### src/rtl/fetch_pkg.sv
// fetch_pkg: shared types and constants for the instruction prefetch queue.
// Contents: XLEN, INSTR_ALIGN_MASK, fetch_state_t (FSM states), fetch_entry_t (queued word + PC).
package fetch_pkg;

   localparam int unsigned XLEN = 32;
   localparam logic [XLEN-1:0] INSTR_ALIGN_MASK = 32'hFFFF_FFFC;

   typedef enum logic [1:0] {
      IDLE,
      WAIT,
      WAIT_DROP
   } fetch_state_t;

   typedef struct packed {
      logic [XLEN-1:0] pc;
      logic [XLEN-1:0] instr;
   } fetch_entry_t;

endpackage

### src/rtl/fetch_queue_if.sv
// fetch_queue_if: bundles the redirect, instruction-memory and decode-side signals.
// master modport: the prefetch queue (drives imem_req/imem_addr, out_*, count).
// slave modport : the surrounding pipeline and memory (drives redirect*, imem_gnt/rvalid/rdata, out_ready).
interface fetch_queue_if
   import fetch_pkg::*;
#(
   parameter int unsigned DEPTH = 4
) ();

   logic                    redirect;
   logic [XLEN-1:0]         redirect_pc;
   logic                    imem_req;
   logic [XLEN-1:0]         imem_addr;
   logic                    imem_gnt;
   logic                    imem_rvalid;
   logic [XLEN-1:0]         imem_rdata;
   logic                    out_valid;
   logic [XLEN-1:0]         out_instr;
   logic [XLEN-1:0]         out_pc;
   logic [XLEN-1:0]         out_npc;
   logic                    out_ready;
   logic [$clog2(DEPTH):0]  count;

   modport master (
      input  redirect, redirect_pc, imem_gnt, imem_rvalid, imem_rdata, out_ready,
      output imem_req, imem_addr, out_valid, out_instr, out_pc, out_npc, count
   );

   modport slave (
      output redirect, redirect_pc, imem_gnt, imem_rvalid, imem_rdata, out_ready,
      input  imem_req, imem_addr, out_valid, out_instr, out_pc, out_npc, count
   );

endinterface

### src/rtl/fetch_fifo.sv
// fetch_fifo: synchronous FIFO of fetch_entry_t, DEPTH entries (power of two).
// Ports: clock, reset (sync, active high), flush, push, pop, din, dout (head entry), count.
// flush has priority over push and pop. Callers never push when full nor pop when empty.
module fetch_fifo
   import fetch_pkg::*;
#(
   parameter int unsigned DEPTH = 4
) (
   input  logic                   clock,
   input  logic                   reset,
   input  logic                   flush,
   input  logic                   push,
   input  logic                   pop,
   input  fetch_entry_t           din,
   output fetch_entry_t           dout,
   output logic [$clog2(DEPTH):0] count
);

   localparam int unsigned AW = $clog2(DEPTH);
   localparam int unsigned CW = AW + 1;

   fetch_entry_t    mem [DEPTH];
   logic [AW-1:0]   wr_ptr;
   logic [AW-1:0]   rd_ptr;

   // storage, pointers and occupancy; pointers wrap naturally since DEPTH is a power of two
   always_ff @(posedge clock) begin
      if (reset) begin
         wr_ptr <= '0;
         rd_ptr <= '0;
         count  <= '0;
         for (int i = 0; i < int'(DEPTH); i++) mem[i] <= '0;
      end else if (flush) begin
         wr_ptr <= '0;
         rd_ptr <= '0;
         count  <= '0;
      end else begin
         if (push) begin
            mem[wr_ptr] <= din;
            wr_ptr      <= wr_ptr + AW'(1);
         end
         if (pop) rd_ptr <= rd_ptr + AW'(1);
         case ({push, pop})
            2'b10:   count <= count + CW'(1);
            2'b01:   count <= count - CW'(1);
            default: count <= count;
         endcase
      end
   end

   assign dout = mem[rd_ptr];

endmodule

### src/rtl/fetch_queue.sv
// fetch_queue: instruction prefetch queue between instruction memory and IF/ID.
// Ports: clock, reset (sync, active high), bus (fetch_queue_if.master):
//   redirect/redirect_pc   - taken branch flush and restart target
//   imem_req/addr/gnt      - single-outstanding fetch request
//   imem_rvalid/rdata      - fetch response
//   out_valid/instr/pc/npc - head of queue, consumed when out_ready
//   count                  - occupied entries
// Option: FETCH_QUEUE_BYPASS_EN forwards a kept response straight to the outputs when the
// queue is empty; undefined, all outputs come from registered queue state.
module fetch_queue
   import fetch_pkg::*;
#(
   parameter int unsigned     DEPTH    = 4,
   parameter logic [XLEN-1:0] RESET_PC = 32'h0000_0000
) (
   input logic           clock,
   input logic           reset,
   fetch_queue_if.master bus
);

   localparam int unsigned CW = $clog2(DEPTH) + 1;

   fetch_state_t     state;
   fetch_state_t     state_next;
   logic [XLEN-1:0]  fetch_pc;
   logic [XLEN-1:0]  req_pc;
   logic [CW-1:0]    fifo_count;
   fetch_entry_t     head;
   fetch_entry_t     rsp_entry;
   logic             can_req;
   logic             grant;
   logic             rsp_kept;
   logic             head_valid;
   logic             push;
   logic             pop;
   logic [XLEN-1:0]  out_pc;

   // a request is only issued with a free slot, which reserves room for its response
   assign can_req    = (state == IDLE) && (fifo_count < CW'(DEPTH));
   assign grant      = can_req && bus.imem_gnt;
   assign rsp_kept   = (state == WAIT) && bus.imem_rvalid && !bus.redirect;
   assign head_valid = (fifo_count != '0);
   assign rsp_entry  = '{pc: req_pc, instr: bus.imem_rdata};

   // state register
   always_ff @(posedge clock) begin
      if (reset) state <= IDLE;
      else       state <= state_next;
   end

   // next state
   always_comb begin
      state_next = state;
      unique case (state)
         IDLE:      if (grant) state_next = bus.redirect ? WAIT_DROP : WAIT;
         WAIT:      if (bus.imem_rvalid) state_next = IDLE;
                    else if (bus.redirect) state_next = WAIT_DROP;
         WAIT_DROP: if (bus.imem_rvalid) state_next = IDLE;
         default:   state_next = IDLE;
      endcase
   end

   // FSM outputs; request held low during reset
   always_comb begin
      bus.imem_req = 1'b0;
      if (!reset && can_req) bus.imem_req = 1'b1;
   end

   // fetch address and address of the outstanding request
   always_ff @(posedge clock) begin
      if (reset) begin
         fetch_pc <= RESET_PC;
         req_pc   <= '0;
      end else begin
         if (bus.redirect) fetch_pc <= bus.redirect_pc & INSTR_ALIGN_MASK;
         else if (grant)   fetch_pc <= fetch_pc + XLEN'(4);
         if (grant) req_pc <= fetch_pc;
      end
   end

   assign bus.imem_addr = fetch_pc;

`ifdef FETCH_QUEUE_BYPASS_EN
   logic bypass;

   // empty queue: a kept response is presented directly and only stored if not taken
   assign bypass        = !head_valid && rsp_kept;
   assign push          = rsp_kept && !(bypass && bus.out_ready);
   assign bus.out_valid = head_valid || bypass;
   assign out_pc        = bypass ? req_pc : head.pc;
   assign bus.out_instr = bypass ? bus.imem_rdata : head.instr;
`else
   assign push          = rsp_kept;
   assign bus.out_valid = head_valid;
   assign out_pc        = head.pc;
   assign bus.out_instr = head.instr;
`endif

   // a redirect cancels the pop; the FIFO flush also overrides it
   assign pop         = head_valid && bus.out_ready && !bus.redirect;
   assign bus.out_pc  = out_pc;
   assign bus.out_npc = out_pc + XLEN'(4);
   assign bus.count   = fifo_count;

   fetch_fifo #(.DEPTH(DEPTH)) u_fifo (
      .clock (clock),
      .reset (reset),
      .flush (bus.redirect),
      .push  (push),
      .pop   (pop),
      .din   (rsp_entry),
      .dout  (head),
      .count (fifo_count)
   );

endmodule
### src/flat_wrapper.sv
// flat-port wrapper written by rule: the top's interface ports become plain ports
module fetch_queue_flat import fetch_pkg::*;
#(
   parameter int unsigned     DEPTH    = 4,
   parameter logic [XLEN-1:0] RESET_PC = 32'h0000_0000
)
  (clock, reset, bus_redirect, bus_redirect_pc, bus_imem_gnt, bus_imem_rvalid, bus_imem_rdata, bus_out_ready, bus_imem_req, bus_imem_addr, bus_out_valid, bus_out_instr, bus_out_pc, bus_out_npc, bus_count);
  fetch_queue_if #(.DEPTH(DEPTH)) bus_i ();
  input logic clock;
  input logic reset;
  input wire logic [$bits(bus_i.redirect)-1:0] bus_redirect;
  input wire logic [$bits(bus_i.redirect_pc)-1:0] bus_redirect_pc;
  input wire logic [$bits(bus_i.imem_gnt)-1:0] bus_imem_gnt;
  input wire logic [$bits(bus_i.imem_rvalid)-1:0] bus_imem_rvalid;
  input wire logic [$bits(bus_i.imem_rdata)-1:0] bus_imem_rdata;
  input wire logic [$bits(bus_i.out_ready)-1:0] bus_out_ready;
  output wire logic [$bits(bus_i.imem_req)-1:0] bus_imem_req;
  output wire logic [$bits(bus_i.imem_addr)-1:0] bus_imem_addr;
  output wire logic [$bits(bus_i.out_valid)-1:0] bus_out_valid;
  output wire logic [$bits(bus_i.out_instr)-1:0] bus_out_instr;
  output wire logic [$bits(bus_i.out_pc)-1:0] bus_out_pc;
  output wire logic [$bits(bus_i.out_npc)-1:0] bus_out_npc;
  output wire logic [$bits(bus_i.count)-1:0] bus_count;
  assign bus_i.redirect = bus_redirect;
  assign bus_i.redirect_pc = bus_redirect_pc;
  assign bus_i.imem_gnt = bus_imem_gnt;
  assign bus_i.imem_rvalid = bus_imem_rvalid;
  assign bus_i.imem_rdata = bus_imem_rdata;
  assign bus_i.out_ready = bus_out_ready;
  assign bus_imem_req = bus_i.imem_req;
  assign bus_imem_addr = bus_i.imem_addr;
  assign bus_out_valid = bus_i.out_valid;
  assign bus_out_instr = bus_i.out_instr;
  assign bus_out_pc = bus_i.out_pc;
  assign bus_out_npc = bus_i.out_npc;
  assign bus_count = bus_i.count;
  fetch_queue #(.DEPTH(DEPTH), .RESET_PC(RESET_PC)) u_core (.clock(clock), .reset(reset), .bus(bus_i));
endmodule
### config.mk
export PLATFORM = ihp-sg13g2
export DESIGN_NAME = fetch_queue_flat
export DESIGN_NICKNAME = d
export VERILOG_FILES = /design/src/rtl/fetch_pkg.sv /design/src/rtl/fetch_queue_if.sv /design/src/rtl/fetch_fifo.sv /design/src/rtl/fetch_queue.sv /design/src/flat_wrapper.sv
export SDC_FILE = /design/constraint.sdc
export NUM_CORES = 1
export LEC_CHECK = 0
export BUFFER_PORTS_ARGS = -buffer_cell sg13g2_buf_2
export CORE_UTILIZATION = 52
export CTS_BUF_LIST = sg13g2_buf_16
export CTS_CLUSTER_DIAMETER = 200
export DETAILED_ROUTE_END_ITERATION = 16
export PLACE_DENSITY = 0.83
export SKIP_CTS_REPAIR_TIMING = 1
export SYNTH_ARGS = -nofsm -noshare
export SYNTH_HDL_FRONTEND = slang
export SYNTH_SLANG_ARGS = --single-unit
### constraint.sdc
create_clock -name clock -period 1.41 [get_ports clock]
set_clock_uncertainty 0.05 [all_clocks]
set_input_delay 0.0705 -clock clock [delete_from_list [all_inputs] [get_ports clock]]
set_output_delay 0.0705 -clock clock [all_outputs]
set_load 0.005 [all_outputs]
After elaboration in Yosys (flattened, before gate mapping)
Memories as Yosys holds them, arrays and structs flattened. A register that Yosys moved wholly into a read port is not among the register bits.
Cells that the tools add are included.
{ "word_totals": {"regBits": 73, "mem_bits_rw": 256, "inputBits": 70, "output_inout_bits": 133, "word_cells": 59, "n_memories": 1} }
{ "op_classes": {"addsub": 6, "magnitude_cmp": 1, "eq_ne": 7, "mux": 21, "reduce_logical": 16} }
{ "mem_list": {"columns": ["memory", "words", "word_bits", "rd", "rd_clocked_by_memory_dff", "write_ports", "line_no", "source"], "rows": [
  ["u_core.u_fifo.mem", 4, 64, 1, 1, 4, "fetch_fifo.sv:22", "fetch_entry_t mem [DEPTH];"]
]} }
{ "ops": {"columns": ["operator", "n"], "rows": [
  ["adder 32 x 3 -> 32 bit (second input constant)", 2],
  ["two-way mux 32 bit", 2],
  ["two-way mux 64 bit", 1],
  ["OR reduction 64 bit", 1],
  ["two-way mux 2 bit", 8],
  ["two-way mux 1 bit", 8],
  ["logical AND 1 bit", 7],
  ["case mux 2 bit (3 select lines)", 1],
  ["case mux 3 bit (2 select lines)", 1],
  ["adder 2 x 1 -> 2 bit (second input constant)", 2],
  ["== test 2 x 1 -> 1 bit (second input constant)", 2],
  ["== test 2 bit (second input constant)", 2],
  ["nonzero test 2 bit", 2],
  ["adder 3 x 1 -> 3 bit (second input constant)", 1],
  ["< comparator 3 bit (second input constant)", 1],
  ["inequality test 3 bit (second input constant)", 1],
  ["AND reduction 3 bit", 1],
  ["nonzero test 3 bit", 1],
  ["subtractor 3 x 1 -> 3 bit (second input constant)", 1],
  ["zero test 1 bit", 2],
  ["zero test 2 bit", 1],
  ["inequality test 2 x 1 -> 1 bit (second input constant)", 1],
  ["inequality test 2 bit (second input constant)", 1],
  ["OR reduction 2 bit", 1]
]} }

Longest topological paths before layout
Gate-level depths: netlist of run 1.
{ "logic_depth": {"depth_word": 9, "ltp_mapped": 9, "mapped_depth_nobuf": 6} }

By module
Synthesis of run 1 repeated with hierarchy kept, for this count alone.
{ "hier_totals": {"cells_unflattened": 1465, "area_unflattened_um2": 30917.3} }
{ "by_module_without_submodules": {"columns": ["mod", "n_inst", "cells_per_inst", "area_each_um2", "seq_area_each_um2"], "rows": [
  ["fetch_fifo", 1, 988, 23901.1, 12982.0],
  ["fetch_queue", 1, 477, 7016.2, 3037.3]
]} }

Worst setup path before layout of run 1
OpenSTA, ideal clock, no wires.
{ "synth_path": {"path_type": "register -> output", "startpoint": "reg with a tool-made name", "endpoint": "out bus_out_npc[31]", "t_arrival_ps": 1442, "required_time_ps": 1290, "slack_ps": -153, "stages_incl_launch_ff": 9, "path_buffers": 2, "cell_sequence": "dfrbpq_1 > buf_16 > buf_16 > mux4_1 > nand4_1 > or3_1 > nor4_2 > nand4_1 > xnor2_1"} }
{ "synth_rtl": {"columns": ["item", "line_no", "source"], "rows": [
  ["end: declaration", "flat_wrapper.sv:22", "output wire logic [$bits(bus_i.out_npc)-1:0] bus_out_npc;"]
]} }

==> flow_summary.yaml, run 1 <==
power_and_ir_drop:
  pwr-share-seq_pct: 59.5
  p_sw_share_pct: 15.05
  combPwrFrac_pct: 3.8
  power_density_mw_per_mm2: 558.5
  internal_power_uw: 17780
  ir_drop_mv: 11.99
  power_frac_clock_pct: 36.7
  p_leak_uw: 1.218
  power_switching_uw: 3149
routing:
  drtIter0Drc: 712
  vias: 13328
  drtPass1Iterations: 5
  viasPerCell: 5.681
  antenna_left: 0
  routed_wl_um: 62850
  drcViolationCount: 0
  wire_per_inst_um: 26.79
clock_tree:
  clk_pin_slew_ns: 0.03
  htreeDepth: 3
  cts.sinks: 319
  cts-root-buf: "buf_16"
  clk_latency_ns: 0.26
  cts_tree: "done"
  cts_buffer_depth: 3
  numCtsBuffers: 49
worst_hold_path:
  whs_path_depth: 4
  hold_class: "in2reg"
worst_setup_path:
  crit_type: "reg2out"
  r2r_cells: 9
  critPathMaxFanout: 8
  crit_chain: "buf_8 > mux4_1 > nand4_1 > buf_2 > or3_1 > nor4_2 > nand4_1 > xnor2_1 > buf_2"
  cp.arrival_ns: 1.86
  required_ns: 1.29
  slowest_delay_ns: 0.23
  end_kind: "output pin"
  crit_path_start_kind: "flip-flop"
  worst_path_max_delay_cell: "dfrbpq_2"
logic_synthesis:
  syn_area_per_cell_sq_um: 18.34
  synth_area_leaders: "dfrbpq_1 (57%), nand2_1 (9.2%), mux4_1 (8.6%)"
  synth.largest_area_cell: "dfrbpq_1"
  ys_seq_area_share_pct: 56.58
  yosysUniqueCellTypes: 34
  syn-cell-area_sq_mm: 0.02763
  synthesis.yosys.warnings: 1
  syn_inst: 1506
  synth_top_area_share_pct: 56.58
  ys_ff_latch: 319
timing:
  final-hold-violation-count: 0
  rsz0062_at_grt: "true"
  setup_viol_count_final: 38
  clock.fmax_mhz: 504.7
  hold_slack_ns: 0.01795
  timing.final.crit_share_pct: 140.5
  maxSlewHeadroom_pct: 91.04
  fin_ws_ns: -0.5714
  drv_fanout: 0
  worstMarginPinSlew_ns: 0.2248
  slew_violations: 0
  layout_min_cycle_time_ns: 1.981
status:
  violations: "setup timing"
  status: "complete, but fails checks"
finish:
  area_growth_pct: 35.64
  final_common_cell: "nand2_1"
  mostFrequentLayoutCells: "nand2_1 (341), tiehi (319), dfrbpq_1 (315), buf_2 (246), buf_1 (232)"
  antennaDiodeCount: 0
  final_layout_size_suffix_gt1_share_pct: 16.50
  final_nets: 2417
  post-route-util_pct: 71.86
floorplanning:
  die-area_sq_mm: 0.07049
  nWellTaps: 0
  die_w_um: 265.5
  coreArea_sq_mm: 0.05215
  ios: 203
  rows: 60
  die_y_um: 265.5
  start_util_pct: 52.98
global_routing:
  grt_pass1_wl_um: 91570
  grt_pass1_vias: 13040
  grt.total_usage_pct: 10.91
  overflow: 0
  grt_max_degree: 9
  antenna_found_initial: 0
place:
  gp_congestion: 0.5439
  port_buffers: 194
  hpwl_um: 46390
flow_run:
  drv_cap: 0
[area by class of cell]
class	instances	area (sq um)
multi-input cells	919	10330
repair buffers	596	6169
tie cells	325	2359
fillers	2126	14670
inverters	137	745.7
clock inverters	1	5.443
clock buffers	49	2223
flip-flops and latches	319	15630
[layer usage]
layer,vias up,wire length (um),track usage (%)
Metal1,6801,-,-
Metal2,6111,33570,27.11
Metal3,411,26260,16.99
Metal4,5,2965,0.5497
Metal5,-,56,0
[cell usage after synthesis]
master,instances
nand2_1,349
a21oi_1,59
nor4_1,6
dfrbpq_1,319
buf_8,1
nor4_2,1
nor3_1,15
nand3b_1,2
and3_1,1
buf_16,3
buf_1,117
or4_1,1
inv_1,137
a21o_1,4
and4_1,7
and2_1,14
or3_1,1
nor2b_1,3
buf_4,2
a22oi_1,125
xnor2_1,34
nor2_1,27
nand2b_1,3
xor2_1,26
nand3_1,22
or2_1,3
mux4_1,62
nand4_1,14
mux2_1,1
nor3_2,1
tiehi,1
tielo,1
o21ai_1,138
buf_2,6
[kinds of logic after synthesis]
kind of cell	after synthesis	share of synthesized area [%]
and+or+nand+nor	470	13.38
AOI/OAI and AO/OA	326	11.56
DFF	319	56.58
buffers and inverters	266	6.654
muxes	63	8.618
xor gates and xnor gates	60	3.153
other	2	0.05255
[power by group through the flow]
stage / Sequential [uW] / Combinational, uW / Clock [uW]
floorplan: 12500 / 340 / 0
global placement: 12500 / 616 / 0
detailed placement: 12500 / 631 / 0
CTS: 12500 / 636 / 7690
global route: 12500 / 880 / 8010
finish: 12500 / 802 / 7670
[path summary, 6_finish.rpt]
path / slack, ns / startpoint / endpoint
max: -0.57 / flip-flop / bus_out_npc[31]
min: 0.02 / bus_imem_rvalid / u_core.state[0]$_SDFFE_PP0P_
max reg2reg: -0.06 / u_core.bus.imem_addr[6]$_SDFFE_PP0P_ / u_core.bus.imem_addr[31]$_SDFFE_PP0P_
min reg2reg: 0.24 / u_core.u_fifo.mem[0][27]$_SDFFCE_PN0P_ / u_core.u_fifo.mem[0][27]$_SDFFCE_PN0P_
[stage by stage]
| step | total power (uW) | cells | cell area [sq um] | worst slack (ns) | setup TNS, ns |
|---|---|---|---|---|---|
| finish | 20930 | 2346 | 37470 | -0.5714 | -11.18 |
| CTS | 20780 | 2249 | 35530 | -0.5816 | -26.41 |
| global placement | 13160 | 2198 | 33300 | -0.2137 | -5.380 |
| global route | 21340 | 2346 | 37470 | -0.6961 | -17.72 |
| detailed placement | 13180 | 2199 | 33300 | -0.2644 | -7.717 |
| floorplan | 12880 | 1829 | 29980 | -0.1301 | -0.4474 |
[worst max-delay path, delay by kind of cell, from the launching register on]
| family | cells | cell delay (ns) |
|---|---|---|
| XOR/XNOR | 1 | 0.12 |
| AND/OR/NAND/NOR | 4 | 0.70 |
| flip-flops | 1 | 0.23 |
| multiplexers | 1 | 0.23 |
| buffers and inverters | 3 | 0.32 |
[sequential cells by signal, indices dropped and copies added, names as in the netlist, named ones only]
| signal | cells |
|---|---|
| u_core.state | 2 |
| u_core.u_fifo.count | 3 |
| u_core.bus.imem_addr | 30 |
| u_core.req_pc | 30 |
| u_core.u_fifo.wr_ptr | 2 |
| u_core.u_fifo.mem | 248 |
| u_core.u_fifo.rd_ptr | 2 |
Power figures use the tool's default switching activity.
==> run 2: changes to the inputs <==
--- a/config.mk
+++ b/config.mk
@@ -12,6 +12,7 @@
 export DETAILED_ROUTE_END_ITERATION = 16
 export PLACE_DENSITY = 0.83
 export SKIP_CTS_REPAIR_TIMING = 1
+export SKIP_LAST_GASP = 1
 export SYNTH_ARGS = -nofsm -noshare
 export SYNTH_HDL_FRONTEND = slang
 export SYNTH_SLANG_ARGS = --single-unit
==> run 2 against run 1 <==
  * The flow still finishes with violations (setup timing)
  * Cell count unchanged
  * Total power about the same
  * Worst setup slack improved by 0.014 ns
  * Final area down 0.17%
  * Die area is the same
  * Sequential cell count is the same
  * Worst hold slack got worse by 0.0094 ns
  * Non-clock buffer count stayed put
  * Critical endpoint unchanged
  * Largest cell class unchanged
  * Largest power group unchanged
  * Highest routed layer unchanged
==> flow_summary.yaml, run 2 (synthesis results as in run 1) <==
power_and_ir_drop:
  power_switching_uw: 3141
  pwr-share-seq_pct: 59.5
  finalPower_uw: 20920
  combPwrFrac_pct: 3.8
  ir_drop_mv: 11.66
  p_leak_uw: 1.221
  power_density_mw_per_mm2: 559.2
  p_sw_share_pct: 15.02
  power_frac_clock_pct: 36.7
  internal_power_uw: 17780
routing:
  wire_per_inst_um: 26.56
  drtPass1Iterations: 5
  antenna_left: 0
  wl_metal4_um: 2707
  viasPerCell: 5.656
  routed_wl_um: 62300
  drcViolationCount: 0
  vias: 13269
  metal3_length_um: 26180
  drt-metal2-wl_um: 33420
  drtIter0Drc: 763
floorplanning:
  coreArea_sq_mm: 0.05215
  nWellTaps: 0
  die-area_sq_mm: 0.07049
  die_w_um: 265.5
  rows: 60
  ios: 203
  start_util_pct: 52.98
  die_y_um: 265.5
finish:
  largest_register_ff_count: 248
  regMostFlops: "u_core.u_fifo.mem"
  final_nets: 2417
  final_common_cell: "nand2_1"
  mostFrequentLayoutCells: "nand2_1 (342), tiehi (319), dfrbpq_1 (315), buf_2 (242), buf_1 (238)"
  antennaDiodeCount: 0
  post-route-util_pct: 71.73
  final_layout_size_suffix_gt1_share_pct: 16.20
  area_growth_pct: 35.40
worst_setup_path:
  r2r_end: "u_core.bus.imem_addr[31]$_SDFFE_PP0P_"
  path_depth: 9
  required_ns: 1.29
  slowest_delay_ns: 0.23
  endpoint: "bus_out_npc[31]"
  path_buf_inv: 3
  r2r-start: "u_core.bus.imem_addr[4]$_SDFFE_PP0P_"
  crit_type: "reg2out"
  crit_path_start_kind: "flip-flop"
  cp_top_family: "simple AND/OR/NAND/NOR gates"
  crit_chain: "buf_8 > mux4_1 > nand4_1 > buf_2 > or3_1 > nor4_2 > nand4_1 > xnor2_1 > buf_2"
  critPathMaxFanout: 8
  r2r_cells: 9
  reg2reg_setup_slack_ns: -0.06
  worst_path_max_delay_cell: "dfrbpq_2"
  end_kind: "output pin"
  cp.arrival_ns: 1.85
timing:
  drv_fanout: 0
  fin_ws_ns: -0.5573
  layout_min_cycle_time_ns: 1.967
  final-hold-violation-count: 0
  maxSlewHeadroom_pct: 91.12
  slew_violations: 0
  rsz0062_at_grt: "true"
  worstMarginPinSlew_ns: 0.2227
  setup_tns_ns: -11.07
  timing.final.crit_share_pct: 139.5
  clock.fmax_mhz: 508.3
  hold_slack_ns: 0.008550
  setup_viol_count_final: 37
global_routing:
  grt_util_metal4_pct: 0.5497
  overflow: 0
  grt_pass1_vias: 13040
  top_usage_layer: "Metal2"
  grt_pass1_wl_um: 91570
  antenna_found_initial: 0
  grtUsagemetal3_pct: 16.99
  grt_max_degree: 9
  grt.total_usage_pct: 10.91
  use_metal2_pct: 27.11
place:
  gp_congestion: 0.5439
  hpwl_um: 46390
  port_buffers: 194
clock_tree:
  cts_tree: "done"
  numCtsBuffers: 49
  cts-root-buf: "buf_16"
  cts_buffer_depth: 3
  clk_latency_ns: 0.26
  cts.sinks: 319
  htreeDepth: 3
  clk_pin_slew_ns: 0.02
flow_run:
  drv_cap: 0
status:
  status: "complete, but fails checks"
  violations: "setup timing"
worst_hold_path:
  hold_class: "in2reg"
-- run 2: cell count changes in the layout (fill, tap and decap cells not counted) --
cell / delta
buf_2: -4
buf_16: -1
nand2_2: -1
buf_1: +6
buf_8: -1
nand2_1: +1
-- run 2: routing by layer --
metal / up-vias / share of wire, %
Metal5: - / 0.0032
Metal4: 2 / 4.3
Metal3: 392 / 42
Metal2: 6075 / 54
Metal1: 6800 / -
-- run 2: power groups by stage --
stage	Sequential, uW	Clock [uW]	Combinational (uW)
after floorplan	12500	0	340
after global placement	12500	0	616
after detailed placement	12500	0	631
after CTS	12500	7690	636
after global routing	12500	8010	875
final	12500	7670	795
-- run 2: cell type report --
class	instances	area (sq um)
Sequential cell	319	15630
Fill cell	2125	14740
Multi-Input combinational cell	919	10330
Timing Repair Buffer	596	6107
Tie cell	325	2359
Clock buffer	49	2223
Inverter	137	745.7
Clock inverter	1	5.443
-- run 2: how the worst min path moves through the flow --
stage | from | slack, ns | end | cells after the start
after global placement | bus_redirect_pc[15] | 0.20 | u_core.bus.imem_addr[15]$_SDFFE_PP0P_ | 3
final | bus_imem_rvalid | 0.009 | u_core.state[0]$_SDFFE_PP0P_ | 4
after global routing | bus_imem_rvalid | 0.002 | u_core.state[0]$_SDFFE_PP0P_ | 4
after detailed placement | bus_redirect_pc[15] | 0.20 | u_core.bus.imem_addr[15]$_SDFFE_PP0P_ | 3
after floorplan | bus_imem_rdata[0] | 0.12 | u_core.u_fifo.mem[0][0]$_SDFFCE_PN0P_ | 2
after CTS | bus_redirect_pc[15] | -0.09 | u_core.bus.imem_addr[15]$_SDFFE_PP0P_ | 3
-- run 2: per-stage QoR --
step	worst slack (ns)	cell area [sq um]	cells
after global placement	-0.2137	33300	2198
after floorplan	-0.1301	29980	1829
after CTS	-0.5816	35530	2249
after global routing	-0.6962	37410	2346
after detailed placement	-0.2644	33300	2199
final	-0.5573	37410	2346
-- run 2: worst reg2reg max path, stage by stage (launching register included) --
cell      delay, ns
dfrbpq_1       0.18
nand4_1        0.16
buf_1          0.11
or2_1          0.15
buf_2          0.09
nor4_2         0.11
buf_2          0.13
nand4_1        0.15
xor2_1         0.15
a21oi_1        0.08
==> run 3: changes to the inputs <==
--- a/config.mk
+++ b/config.mk
@@ -6,11 +6,13 @@
 export NUM_CORES = 1
 export LEC_CHECK = 0
 export BUFFER_PORTS_ARGS = -buffer_cell sg13g2_buf_2
+export CAP_MARGIN = 20
 export CORE_UTILIZATION = 52
 export CTS_BUF_LIST = sg13g2_buf_16
 export CTS_CLUSTER_DIAMETER = 200
+export CTS_CLUSTER_SIZE = 5
 export DETAILED_ROUTE_END_ITERATION = 16
-export PLACE_DENSITY = 0.83
+export PLACE_DENSITY = 0.78
 export SKIP_CTS_REPAIR_TIMING = 1
 export SKIP_LAST_GASP = 1
 export SYNTH_ARGS = -nofsm -noshare
==> run 3 against run 2 <==
  * The flow finishes with violations (fanout limit, setup timing)
  * Clock-buffer cell count grew 32
  * Fmax shrank 3.1%
  * Via count grew 2.9%
  * Total power grew 19%
  * First-iteration DRC count grew 16%
  * Cell count grew 0.17%
  * Combinational power is essentially flat
  * Critical path depth grew 2
  * Clock power grew 53%
  * Register-to-register slack gained 0.07 ns
  * Sequential cell count is the same
  * Critical path type unchanged
  * Largest cell class unchanged
  * Largest power group unchanged
==> flow_summary.yaml, run 3 (synthesis results as in run 1) <==
worst_setup_path:
  path_buf_inv: 6
  worst_path_max_delay_cell: "mux4_1"
  cp.arrival_ns: 1.91
  critPathMaxFanout: 4
  crit_path_start_kind: "flip-flop"
  end_kind: "output pin"
  required_ns: 1.29
  crit_chain: "buf_2 > mux4_1 > and4_1 > nand4_1 > buf_4 > buf_4 > buf_8 > nor2_2 > buf_2 > xor2_1 > buf_2"
  cp_top_family: "buffers and inverters"
  slowest_delay_ns: 0.26
  cpMostUsedCell: "buf_2"
  crit_type: "reg2out"
worst_hold_path:
  hold_class: "in2reg"
global_routing:
  grt_max_degree: 17
  grt_pass1_wl_um: 92810
  grt_pass1_vias: 13263
  grt.total_usage_pct: 11.12
  antenna_found_initial: 0
  overflow: 0
timing:
  final-hold-violation-count: 0
  timing.final.crit_share_pct: 144.0
  rsz0062_at_grt: "true"
  drv_fanout: 1
  worstMarginPinSlew_ns: 0.3010
  fin_ws_ns: -0.6201
  clock.fmax_mhz: 492.6
  layout_min_cycle_time_ns: 2.030
  maxSlewHeadroom_pct: 88.00
  slew_violations: 0
  setup_viol_count_final: 42
routing:
  wire_per_inst_um: 27.78
  vias: 13650
  drcViolationCount: 0
  viasPerCell: 5.809
  drtIter0Drc: 888
  routed_wl_um: 65280
  antenna_left: 0
  drtPass1Iterations: 5
floorplanning:
  coreArea_sq_mm: 0.05215
  die_w_um: 265.5
  die_y_um: 265.5
  rows: 60
  ios: 203
  nWellTaps: 0
  start_util_pct: 52.98
  die-area_sq_mm: 0.07049
finish:
  final_nets: 2418
  final_common_cell: "nand2_1"
  post-route-util_pct: 73.97
  regMostFlops: "u_core.u_fifo.mem"
  seq_area_sq_mm: 0.01563
  final_layout_size_suffix_gt1_share_pct: 17.06
  largest_register_ff_count: 248
  fin_area_sq_mm: 0.03857
  mostFrequentLayoutCells: "nand2_1 (346), tiehi (319), dfrbpq_1 (316), buf_2 (248), buf_1 (202)"
  antennaDiodeCount: 0
  multi_input_area_sq_mm: 0.01023
  fillers: 2036
  area_growth_pct: 39.62
clock_tree:
  htreeDepth: 4
  clk_pin_slew_ns: 0.02
  clk_latency_ns: 0.30
  cts_buffer_depth: 3
  cts-root-buf: "buf_16"
  cts.sinks: 319
  numCtsBuffers: 81
  cts_tree: "done"
place:
  port_buffers: 194
  hpwl_um: 45640
  dpl_cell_area_sq_mm: 0.03315
  gp_congestion: 0.5402
power_and_ir_drop:
  combPwrFrac_pct: 3.2
  internal_power_uw: 21050
  power_density_mw_per_mm2: 645.9
  power_frac_clock_pct: 46.8
  ir_drop_mv: 10.73
  p_leak_uw: 1.187
  pwr-share-seq_pct: 50.0
  p_sw_share_pct: 15.52
  power_switching_uw: 3866
flow_run:
  drv_cap: 0
status:
  status: "complete, but fails checks"
  violations: "fanout limit, setup timing"
[run 3: power by group through the flow]
stage	sequential (uW)	clock, uW	combinational (uW)
after floorplan	12500	0	340
after global placement	12500	0	614
after detailed placement	12500	0	629
after CTS	12500	11700	635
after global routing	12500	12000	873
final	12500	11700	792
[run 3: worst min-delay path: stages]
cell and delay [ns]:
buf_2 0.07, nand2_1 0.08, xnor2_1 0.09, nor2_1 0.03
[run 3: final cells by class]
class | instances | share of cell area (%)
clock buffers | 81 | 9.525
repair buffers | 565 | 15.33
clock inverters | 4 | 0.05645
tie cells | 325 | 6.115
multi-input cells | 919 | 26.52
flip-flops and latches | 319 | 40.53
inverters | 137 | 1.933
[run 3: path summary, 6_finish.rpt]
kind                                     startpoint  slack [ns]                                      to  depth (start not counted)
min reg2reg  u_core.u_fifo.mem[2][29]$_SDFFCE_PN0P_        0.24  u_core.u_fifo.mem[2][29]$_SDFFCE_PN0P_                          2
max reg2reg            u_core.state[1]$_SDFFE_PP0P_        0.01      u_core.u_fifo.mem[3][27]$_DFFE_PP_                          9
max                                       flip-flop       -0.62                         bus_out_npc[19]                         11
min                                   bus_out_ready        0.04     u_core.u_fifo.count[0]$_SDFFE_PP0P_                          4
[run 3: per-stage QoR]
stage               setup WS [ns]  instances  power [uW]  hold WS, ns  setup TNS [ns]
floorplan                 -0.1301       1829       12880       0.1161         -0.4474
global placement          -0.1685       2182       13160       0.2043          -4.192
detailed placement        -0.2188       2183       13180       0.2009          -6.063
CTS                       -0.5636       2268       24760      -0.1418          -24.91
global route              -0.7164       2350       25390      0.03607          -17.56
finish                    -0.6201       2350       24910      0.03709          -12.70
[run 3: per-layer routing]
metal	wire (um)	vias to the layer above	GRT usage [%]
Metal1	-	6806	-
Metal2	35130	6288	27.93
Metal3	26510	550	17.33
Metal4	3615	6	0.2504
Metal5	18	-	0
